$ cat src/rtl/orb_motion_if.sv
// orb_motion_if: frame-timing inputs and orb position/status outputs of the motion engine
interface orb_motion_if;
  logic       vsync;
  logic       pause;
  logic       boost;
  logic [9:0] orb1_x;
  logic [9:0] orb1_y;
  logic [9:0] orb2_x;
  logic [9:0] orb2_y;
  logic       update_done;
  logic [7:0] frame_count;
  modport master (output vsync, pause, boost,
                  input orb1_x, orb1_y, orb2_x, orb2_y, update_done, frame_count);
  modport slave (input vsync, pause, boost,
                 output orb1_x, orb1_y, orb2_x, orb2_y, update_done, frame_count);
endinterface

$ cat src/rtl/orb_motion_ctrl.sv
// orb_motion_ctrl: steps two bouncing orbs once per frame through one shared add/clamp unit
module orb_motion_ctrl #(
  parameter int X_MIN = 10,
  parameter int X_MAX = 630,
  parameter int Y_MIN = 10,
  parameter int Y_MAX = 470,
  parameter int STEP1 = 2,
  parameter int STEP2 = 3
) (
  input logic        clk,
  input logic        reset,
  orb_motion_if.slave bus
);
  typedef enum logic [2:0] {IDLE, UPD_X1, UPD_Y1, UPD_X2, UPD_Y2, DONE} state_t;
  state_t      state_q, state_d;
  logic        vsync_q, boost_q, ev, upd, at_lim;
  logic [7:0]  frame_q;
  logic [9:0]  pos_q [4];
  logic [3:0]  dir_q;
  logic [1:0]  sel;
  logic [10:0] pos, s, mn, mx, sum, dif;
  logic [9:0]  nxt;
  assign ev = vsync_q && !bus.vsync;
  // coordinate index 0..3 = x1, y1, x2, y2 follows the UPD_* encoding
  assign sel = 2'(state_q - 3'd1);
  assign upd = state_q inside {UPD_X1, UPD_Y1, UPD_X2, UPD_Y2};
  always_comb begin
    state_d = state_q;
    if (state_q == IDLE) state_d = (ev && !bus.pause) ? UPD_X1 : IDLE;
    else state_d = (state_q == DONE) ? IDLE : state_t'(state_q + 3'd1);
  end
  always_comb begin
    pos = {1'b0, pos_q[sel]};
    mn = sel[0] ? 11'(Y_MIN) : 11'(X_MIN);
    mx = sel[0] ? 11'(Y_MAX) : 11'(X_MAX);
    s = (sel[1] ? 11'(STEP2) : 11'(STEP1)) << boost_q;
    sum = pos + s;
    dif = pos - s;
    at_lim = dir_q[sel] ? pos >= mx : pos <= mn;
    nxt = dir_q[sel] ? (sum >= mx ? mx[9:0] : sum[9:0]) : (pos >= mn + s ? dif[9:0] : mn[9:0]);
  end
  always_ff @(posedge clk) begin
    if (reset) begin
      state_q  <= IDLE;
      vsync_q  <= 1'b1;
      boost_q  <= 1'b0;
      frame_q  <= '0;
      pos_q[0] <= 10'd300;
      pos_q[1] <= 10'd200;
      pos_q[2] <= 10'd340;
      pos_q[3] <= 10'd280;
      dir_q    <= 4'b1011;
    end else begin
      state_q <= state_d;
      vsync_q <= bus.vsync;
      frame_q <= frame_q + 8'(ev);
      if (state_q == IDLE && ev) boost_q <= bus.boost;
      if (upd && at_lim) dir_q[sel] <= ~dir_q[sel];
      if (upd && !at_lim) pos_q[sel] <= nxt;
    end
  end
  assign bus.orb1_x      = pos_q[0];
  assign bus.orb1_y      = pos_q[1];
  assign bus.orb2_x      = pos_q[2];
  assign bus.orb2_y      = pos_q[3];
  assign bus.update_done = state_q == DONE;
  assign bus.frame_count = frame_q;
endmodule

$ cat src/flat_wrapper.sv
// flat-port wrapper written by rule: the top's interface ports become plain ports
module orb_motion_ctrl_flat 
#(
  parameter int X_MIN = 10,
  parameter int X_MAX = 630,
  parameter int Y_MIN = 10,
  parameter int Y_MAX = 470,
  parameter int STEP1 = 2,
  parameter int STEP2 = 3
)
  (clk, reset, bus_vsync, bus_pause, bus_boost, bus_orb1_x, bus_orb1_y, bus_orb2_x, bus_orb2_y, bus_update_done, bus_frame_count);
  orb_motion_if bus_i ();
  input logic clk;
  input logic reset;
  input wire logic [$bits(bus_i.vsync)-1:0] bus_vsync;
  input wire logic [$bits(bus_i.pause)-1:0] bus_pause;
  input wire logic [$bits(bus_i.boost)-1:0] bus_boost;
  output wire logic [$bits(bus_i.orb1_x)-1:0] bus_orb1_x;
  output wire logic [$bits(bus_i.orb1_y)-1:0] bus_orb1_y;
  output wire logic [$bits(bus_i.orb2_x)-1:0] bus_orb2_x;
  output wire logic [$bits(bus_i.orb2_y)-1:0] bus_orb2_y;
  output wire logic [$bits(bus_i.update_done)-1:0] bus_update_done;
  output wire logic [$bits(bus_i.frame_count)-1:0] bus_frame_count;
  assign bus_i.vsync = bus_vsync;
  assign bus_i.pause = bus_pause;
  assign bus_i.boost = bus_boost;
  assign bus_orb1_x = bus_i.orb1_x;
  assign bus_orb1_y = bus_i.orb1_y;
  assign bus_orb2_x = bus_i.orb2_x;
  assign bus_orb2_y = bus_i.orb2_y;
  assign bus_update_done = bus_i.update_done;
  assign bus_frame_count = bus_i.frame_count;
  orb_motion_ctrl #(.X_MIN(X_MIN), .X_MAX(X_MAX), .Y_MIN(Y_MIN), .Y_MAX(Y_MAX), .STEP1(STEP1), .STEP2(STEP2)) u_core (.clk(clk), .reset(reset), .bus(bus_i));
endmodule
$ cat config.mk
export PLATFORM = asap7
export DESIGN_NAME = orb_motion_ctrl_flat
export DESIGN_NICKNAME = d
export VERILOG_FILES = /design/src/rtl/orb_motion_if.sv /design/src/rtl/orb_motion_ctrl.sv /design/src/flat_wrapper.sv
export SDC_FILE = /design/constraint.sdc
export NUM_CORES = 1
export LEC_CHECK = 0
export ABC_AREA = 1
export BUFFER_PORTS_ARGS = -buffer_cell BUFx2_ASAP7_75t_R
export CAP_MARGIN = 15
export CORE_ASPECT_RATIO = 0.8
export CORE_MARGIN = 0.75
export CORE_UTILIZATION = 24
export CORNER = BC
export DETAILED_ROUTE_END_ITERATION = 8
export GPL_ROUTABILITY_DRIVEN = 0
export PLACE_DENSITY = 0.42
export SLEW_MARGIN = 15
export SYNTH_ARGS = -nofsm -noshare
export SYNTH_HDL_FRONTEND = slang
export SYNTH_SLANG_ARGS = --single-unit
$ cat constraint.sdc
# times in ps, capacitances in fF
create_clock -name clk -period 300 [get_ports clk]
set_clock_uncertainty 20 [all_clocks]
set_input_delay 0 -clock clk [delete_from_list [all_inputs] [get_ports clk]]
set_output_delay 0 -clock clk [all_outputs]
set_load 1 [all_outputs]
==> flow_summary.ini, run 1 <==
[setup_path]
r2r_slack_ps = -60
worstPathRequired_ps = 315
crit_type = flop to flop
end_kind = flop
r2r_cells = 17
startpoint_type = flop
crit_arrival_ps = 374
r2r-end = u_core.pos_q[1][8]
rr_startpoint = u_core.state_q[1]
cp_max_fo = 5

[yosys]
syn_nets = 512
yosys_warnings = 1
yosysUniqueCellTypes = 46
synth_top_area_share_pct = 27.4
netlist_area_sq_um = 60.7
synth_ff_type = DFFHQNx1
synth_common_cells = INVx1, NAND2x1, DFFHQNx1, NOR2x1
async_flop_share_pct = 0
ys_seq_area_share_pct = 27.4
synth.most_common_cell = INVx1
synthTopCellsByArea = DFFHQNx1, NAND2x1, NOR2x1
ys_seq_elements = 57
syn_inst = 506
yosysTopAreaCell = DFFHQNx1
postSynthAreaPerCell_sq_um = 0.120

[place]
hpwl_microns = 1470
port_buffers = 53
dpl_cell_area_sq_um = 78.2

[sta]
fin_crit_sh_pct = 120
setup_viol = 44
tns_ps = -2149
fmax_mhz = 2780
period_needed_ps = 360
hold_violations = 0
tightest_slew_ps = 49.6
max_slew_margin_pct = 84.5
whs_ps = 8.90
rsz0062_at_grt = yes
setup_ws_ps = -59.6
slew_viol_final = 0

[routing]
firstDrtPassIters = 2
routed_wl_microns = 1760
wire_per_inst_microns = 2.12
drc = 0
vias = 5117
via_per_inst = 6.14
drt_iter0_drc = 65
ant_nets = 0

[die]
rows = 52
die_w_microns = 19.3
die_h_microns = 15.7
dieArea_sq_um = 303
core_area_sq_um = 249
io_pins = 54
floorplan.initialDensity_pct = 24.4

[power]
p_leak_nw = 66.0
power_mw = 0.944
power.switching_mw = 0.310
combPwrFrac_pct = 37.9
p_per_area_nw_per_um2 = 11100
sw_frac_of_total_pct = 32.8
intPower_mw = 0.634
clockPowerShare_pct = 30.4
ir_drop_mv = 3.42
seqPwrFrac_pct = 31.7

[cts]
root_buffer = BUFx4
clkTransAtPathRegs_ps = 17
cts_buffers = 9
cts_tree = done
cts_num_sinks = 57
htree_levels = 3
clockBufferDepth = 2
insertion_delay_ps = 47

[grt]
m4_usage_pct = 2.12
grt_use_m3_pct = 13.2
first_global_vias = 4762
busiest_layer = M2
grt_max_degree = 12
grt_usage_pct = 7.30
grt_first_pass_wirelength_microns = 2680
grt_overflow = 0
grtUsagem2_pct = 19.0

[run]
maxCapViolCount = 0

[finish]
syn_to_final_growth_pct = 39.7
n_antenna_cell = 0
nets = 730
nFillCells = 1238
drive_above_1_share_pct = 49.2
fin_area_sq_um = 84.9

[hold_path]
hold_end = u_core.vsync_q
hold_class = input port to flop
min_from = bus_vsync
hold_path_depth = 7

[outcome]
violations = negative setup slack
status = finished, violations left
-- metrics by stage --
| step | worst slack, ps | utilization [%] | instances |
|---|---|---|---|
| final | -59.6 | 34.0 | 833 |
| after global routing | -73.4 | 34.0 | 833 |
| after CTS | -60.1 | 33.5 | 827 |
| after detailed placement | -63.8 | 31.3 | 777 |
| after global placement | -60.6 | 31.3 | 777 |
| after floorplan | -40.3 | - | 506 |
-- logic make-up after synthesis --
logic type                 after synthesis  synth area share [%]
and+or+nand+nor                        193                  32.3
AOI/OAI and AO/OA                      136                  26.6
buffers and inverters                  108                  10.4
DFF                                     57                  27.4
xor gates and xnor gates                11                  2.95
adders and majority gates                1                 0.336
-- how the worst max path moves through the flow --
stage               slack (ps)         startpoint  cells past startpoint            endpoint
finish                     -60  u_core.state_q[1]                     17  u_core.pos_q[1][8]
floorplan                  -40  u_core.state_q[1]                     17  u_core.pos_q[0][5]
detailed placement         -64  u_core.state_q[1]                     17  u_core.pos_q[0][5]
CTS                        -60  u_core.state_q[1]                     16  u_core.pos_q[2][2]
global route               -73  u_core.state_q[1]                     16  u_core.pos_q[0][2]
global placement           -61  u_core.state_q[1]                     17  u_core.pos_q[0][5]
-- sequential cells by signal, summed over array words and instances (netlist names) --
name,flops
u_core.boost_q,1
u_core.bus.frame_count,8
u_core.dir_q,4
u_core.pos_q,40
u_core.state_q,3
u_core.vsync_q,1
-- power groups by stage --
stage	combinational (mW)	clock (mW)	sequential [mW]
floorplan	0.232	0	0.309
global placement	0.336	0	0.309
detailed placement	0.335	0	0.309
CTS	0.351	0.290	0.299
global route	0.373	0.301	0.299
finish	0.358	0.287	0.299
-- worst max-delay path, cell delays in order, from the launching register on --
cell	delay, ps
DFFHQNx2	55
BUFx6f	21
XNOR2x1	25
NAND2x1	18
BUFx3	16
AOI21x1	10
NAND2x2	12
NOR2x2	11
OAI21x1	21
XOR2x1	26
NAND2x1	10
AOI21x1	11
OAI21x1	12
NAND2x2	22
INVx5	13
NAND2x2	9
AOI21x1	17
OAI21x1	13
-- layer usage --
layer	wire length, microns	up-vias
M1	-	2061
M5	37	0
M6	0	0
M4	117	49
M2	821	2775
M7	0	-
M3	786	232
-- layout make-up --
cell class | instances | area (sq um) | share of cell area (%)
well taps | 104 | 3.03 | 3.57
flip-flops and latches | 57 | 16.6 | 19.6
multi-input cells | 341 | 38.8 | 45.8
inverters | 95 | 4.88 | 5.76
repair buffers | 220 | 19.4 | 22.8
clock buffers | 16 | 2.11 | 2.49
-- cells in the final DEF, fill, tap and decap left out, drive strengths merged --
cell / synthesis / final
INV: 95 / 95
OA22: 2 / 2
AO21: 14 / 14
OR2: 2 / 2
NAND2: 75 / 75
AND2: 14 / 14
OA211: 2 / 2
XOR2: 9 / 9
AO221: 1 / 1
DFFHQN: 57 / 57
NOR2: 68 / 68
AO32: 3 / 3
AOI22: 15 / 15
BUF: 13 / 236
AND5: 1 / 1
FA: 1 / 1
OA21: 22 / 22
OAI22: 5 / 5
NAND3: 3 / 3
OAI21: 33 / 33
NOR3: 9 / 9
OR5: 1 / 1
OR3: 3 / 3
AOI21: 33 / 33
AND3: 12 / 12
AND4: 5 / 5
AOI221: 1 / 1
AO31: 1 / 1
AO22: 4 / 4
XNOR2: 2 / 2
-- repair_timing --
item / in CTS / in global routing
endpoints found under the setup margin: 44 / 44
setup buffers: 15 / 6
pin swaps: 43 / 23
hold endpoints to repair: 43 / 0
hold buffers: 19 / 0
resized for setup: 16 / 10
cloned: 0 / 0
(Power assumes the default switching activity.)
==> run 2: changes to the inputs <==
- CORE_UTILIZATION: 24 -> 30
- PLACE_DENSITY: 0.42 -> 0.49
- RECOVER_POWER: unset -> 25
==> run 2 against run 1 <==
The flow still finishes with violations (negative setup slack). Combinational power increased by 2%. Non-clock buffer count shrank 4. Clock power shrank 30%. Final cell count is 2.0% lower. Fmax increased by 1.6%. Wire length decreased by 7.5%. Highest routed layer unchanged. Register-to-register slack gained 6 ps. Global-route usage increased by 0.98 points. Design area fell by 1.5%. Largest power group unchanged. Via count increased by 0.18%. Utilization is 8.4 points higher.
==> flow_summary.ini, run 2 (synthesized netlist as in run 1, its figures left out) <==
[routing]
dr_wl_m4_microns = 106
via_per_inst = 6.28
dr_wl_m3_microns = 738
vias = 5126
wire_per_inst_microns = 2.00
firstDrtPassIters = 3
drc = 0
routed_wl_microns = 1630
ant_nets = 0
drt_iter0_drc = 65
wl_m2_microns = 740

[setup_path]
worstPathRequired_ps = 315
slowest_stage = DFFHQNx2
crit_type = flop to flop
cp_top_family = compound AO/OA/AOI/OAI gates
path_buf_inv = 3
end_kind = flop
startpoint_type = flop
path_cells = BUFx6f, XNOR2x1, NAND2x1, BUFx3, AOI21x1, NAND2x2, NOR2x2, OAI21x1, XOR2x1, NAND2x1, AOI21x1, OAI21x1, NAND2x2, INVx5, NAND2x2, AOI21x1, OAI21x1
crit_arrival_ps = 369
r2r_cells = 17
cp_max_fo = 5
r2r_slack_ps = -54
rr_startpoint = u_core.state_q[1]
cp_slowest_stage_delay_ps = 52
r2r-end = u_core.pos_q[2][7]

[finish]
n_antenna_cell = 0
largest_reg_flops = 40
syn_to_final_growth_pct = 37.6
top_register = u_core.pos_q
drive_above_1_share_pct = 48.8
mostFrequentLayoutCell = BUFx3
most-common-layout-cells = BUFx3, BUFx2, INVx1, DFFHQNx1
nets = 727
fin_area_sq_um = 83.6

[grt]
grt_overflow = 0
grt_max_degree = 12
grt_first_pass_wirelength_microns = 2510
first_global_vias = 4794
grt_usage_pct = 8.28

[cts]
cts_tree = done
cts_buffers = 9
clockBufferDepth = 2
htree_levels = 3
insertion_delay_ps = 45
clkTransAtPathRegs_ps = 14
cts_num_sinks = 57
root_buffer = BUFx4

[sta]
setup_ws_ps = -53.9
tightest_slew_ps = 49.0
rsz0062_at_grt = yes
slew_viol_final = 0
hold_violations = 0
fin_crit_sh_pct = 118
period_needed_ps = 354
max_slew_margin_pct = 84.7
fmax_mhz = 2830
setup_viol = 44

[die]
io_pins = 54
die_w_microns = 17.4
floorplan.initialDensity_pct = 30.8
rows = 46
core_area_sq_um = 197
die_h_microns = 14.2
dieArea_sq_um = 248

[hold_path]
hold_end = u_core.boost_q
min_from = bus_boost
hold_class = input port to flop
hold_path_depth = 6

[power]
p_per_area_nw_per_um2 = 10300
p_leak_nw = 65.1
power_mw = 0.865
ir_drop_mv = 2.79

[place]
port_buffers = 53
hpwl_microns = 1340
dpl_cell_area_sq_um = 78.3

[run]
maxCapViolCount = 0

[outcome]
violations = negative setup slack
status = finished, violations left
==> run 2: area by class of cell <==
cell class                      instances  area, sq um
Fill cell                            1024          114
Multi-Input combinational cell        342         38.9
Timing Repair Buffer                  216         19.2
Sequential cell                        57         16.6
Inverter                               95         4.87
Tap cell                               92         2.68
Clock buffer                           14         1.37
==> run 2: power by group <==
part	switching (mW)	total (mW)	leakage, nW	internal (mW)
logic	0.195	0.365	55.5	0.170
clock network	0.0997	0.200	0.989	0.100
registers	0.00442	0.300	8.71	0.295
==> run 2: worst max-delay path by stage <==
stage / from / endpoint / slack [ps] / cells after the start
2_1_floorplan: u_core.state_q[1] / u_core.pos_q[0][5] / -40 / 17
3_3_place_gp: u_core.state_q[0] / u_core.pos_q[2][0] / -49 / 15
3_5_place_dp: u_core.state_q[1] / u_core.pos_q[1][8] / -51 / 18
4_1_cts: u_core.state_q[1] / u_core.pos_q[1][8] / -50 / 18
5_1_grt: u_core.state_q[1] / u_core.pos_q[1][8] / -65 / 17
6_report: u_core.state_q[1] / u_core.pos_q[2][7] / -54 / 17
==> run 2: per-layer routing <==
| metal | up-vias | global-route usage, % | share of wire (%) |
|---|---|---|---|
| M6 | 0 | 0 | 0 |
| M5 | 0 | 2.02 | 2.7 |
| M3 | 218 | 15.4 | 45 |
| M4 | 55 | 2.00 | 6.5 |
| M7 | - | 0 | 0 |
| M1 | 2054 | - | - |
| M2 | 2799 | 20.7 | 45 |
==> run 2: metrics by stage <==
stage          std cells  hold WS (ps)  setup TNS, ps  setup WS, ps  utilization [%]
6_report             816          10.3          -1976         -53.9             42.4
5_1_grt              816          8.52          -2492         -64.8             42.4
4_1_cts              810          8.21          -1757         -50.2             42.0
3_5_place_dp         769        -0.723          -1950         -51.4             39.7
3_3_place_gp         769        -0.826          -1899         -49.4             39.7
2_1_floorplan        506         -15.4          -1417         -40.3                -
==> run 2: what timing repair did <==
item | 4_1_cts | 5_1_grt
setup buffers | 9 | 6
hold buffers | 18 | 0
gates resized for setup | 22 | 1
cloned | 1 | 0
hold endpoints to repair | 43 | 0
setup endpoints to repair | 44 | 44
pin swaps | 25 | 10
==> run 2: tightest hold or removal path, cell delays in order <==
cell	delay [ps]
BUFx2	10
BUFx2	12
BUFx2	11
OR5x1	14
BUFx2	12
OA211x2	16
==> run 3: changes to the inputs <==
- BUFFER_PORTS_ARGS: -buffer_cell BUFx2_ASAP7_75t_R -> -buffer_cell BUFx3_ASAP7_75t_R
==> run 3 against run 2 <==
The flow still finishes with violations (negative setup slack). Worst hold slack worse by 1.6 ps. Sequential power about the same. Design area up 1.2%. Utilization up 0.49 points. First-iteration DRC count down 14%. Setup slack worse by 0.86 ps. Clock power up 87%. Flip-flop and latch count unchanged. Clock-buffer cell count up 2. Die area unchanged. Final cell count down 0.37%.
==> flow_summary.ini, run 3 (synthesized netlist as in run 1, its figures left out) <==
[routing]
routed_wl_microns = 1670
dr_wl_m4_microns = 98
drc = 0
drt_iter0_drc = 56
vias = 5135
dr_wl_m3_microns = 734
wire_per_inst_microns = 2.05
firstDrtPassIters = 4
wl_m2_microns = 796
ant_nets = 0
via_per_inst = 6.32

[power]
p_per_area_nw_per_um2 = 12200
ir_drop_mv = 4.38
p_leak_nw = 66.3
power_mw = 1.03

[finish]
top_register = u_core.pos_q
final_cells = 813
drive_above_1_share_pct = 48.0
fin_util_pct = 42.9
ff_latch_area_sq_um = 16.6
mostFrequentLayoutCell = BUFx3
most-common-layout-cells = BUFx3, INVx1, DFFHQNx1, NOR2x1, NAND2x1
syn_to_final_growth_pct = 39.2
nets = 722
n_antenna_cell = 0
nFillCells = 1040
largest_reg_flops = 40
multi_input_area_sq_um = 38.6

[grt]
grt_usage_pct = 8.49
first_global_vias = 4739
grt_overflow = 0
grt_first_pass_wirelength_microns = 2580
grt_max_degree = 16

[cts]
cts_num_sinks = 57
cts_tree = done
root_buffer = BUFx4
insertion_delay_ps = 46
cts_buffers = 9
htree_levels = 3
clkTransAtPathRegs_ps = 16
clockBufferDepth = 2

[setup_path]
r2r_cells = 16
cp_max_fo = 7
worstPathRequired_ps = 314
startpoint_type = flop
end_kind = flop
crit_end = u_core.pos_q[0][2]
rr_startpoint = u_core.state_q[1]
r2r-end = u_core.pos_q[0][2]
crit_type = flop to flop
crit_start = u_core.state_q[1]
r2r_slack_ps = -55
crit_arrival_ps = 369

[place]
dp_cells = 760
port_buffers = 53
hpwl_microns = 1360

[sta]
whs_ps = 8.75
max_slew_margin_pct = 83.6
rsz0062_at_grt = yes
tightest_slew_ps = 52.5
period_needed_ps = 355
tns_ps = -2027
fin_crit_sh_pct = 118
slew_viol_final = 0
setup_viol = 44
hold_violations = 0
setup_ws_ps = -54.8
fmax_mhz = 2820

[die]
floorplan.initialDensity_pct = 30.8
dieArea_sq_um = 248
die_w_microns = 17.4
rows = 46
die_h_microns = 14.2
io_pins = 54
core_area_sq_um = 197

[outcome]
status = finished, violations left
violations = negative setup slack

[hold_path]
hold_class = input port to flop

[run]
maxCapViolCount = 0
run 3: cell count changes in the layout (fill, tap and decap cells not counted), sizes merged:
cell  previous run  this run
BUF            230       228
NOR2            69        68
run 3: metrics by stage:
step / setup slack (ps) / area, sq um
2_1_floorplan: -40.3 / 61.1
3_3_place_gp: -57.7 / 78.0
3_5_place_dp: -57.1 / 78.0
4_1_cts: -51.6 / 83.6
5_1_grt: -67.1 / 84.6
6_report: -54.8 / 84.6
run 3: critical path: stages (launching register included):
cell,delay [ps]
DFFHQNx2,58
BUFx6f,22
NOR2x2,19
NAND2x1,12
NAND2x1,12
OAI21x1,15
NAND2x2,16
NOR2x2,10
OAI21x1,21
XOR2x1,26
NAND2x1,10
AOI21x1,11
OAI21x1,12
NAND2x2,22
BUFx3,18
AOI21x1,17
AOI22x1,15
run 3: worst min path at each step:
stage / end / depth (start not counted) / from / slack (ps)
4_1_cts: u_core.pos_q[3][6] / 6 / reset / 0.04
6_report: u_core.boost_q / 6 / bus_boost / 9
5_1_grt: u_core.vsync_q / 7 / bus_vsync / 8
3_3_place_gp: u_core.vsync_q / 2 / bus_vsync / -3
2_1_floorplan: u_core.vsync_q / 1 / bus_vsync / -15
3_5_place_dp: u_core.vsync_q / 2 / bus_vsync / -2
run 3: timing repair:
action / CTS / global route
hold endpoints to repair: 55 / 1
hold buffers: 18 / 1
cloned: 1 / 0
setup buffers: 11 / 6
setup endpoints to repair: 44 / 44
gates resized for setup: 10 / 10
pin swaps: 39 / 25
run 3: where the power goes:
group / leakage [nW] / internal (mW) / switching, mW
logic: 55.0 / 0.167 / 0.193
clock network: 2.60 / 0.257 / 0.117
registers: 8.71 / 0.295 / 0.00467
total: 66.3 / 0.718 / 0.315
run 3: layout make-up:
class / instances / area share [%]
flip-flops and latches: 57 / 19.7
multi-input cells: 341 / 45.6
repair buffers: 212 / 22.5
clock buffers: 16 / 3.36
well taps: 92 / 3.17
inverters: 95 / 5.72
run 3: layer usage:
layer  track usage [%]  share of wire, %
M5                1.88               2.3
M6                   0                 0
M7                   0                 0
M2                22.5                48
M4                1.43               5.9
M3                15.3                44
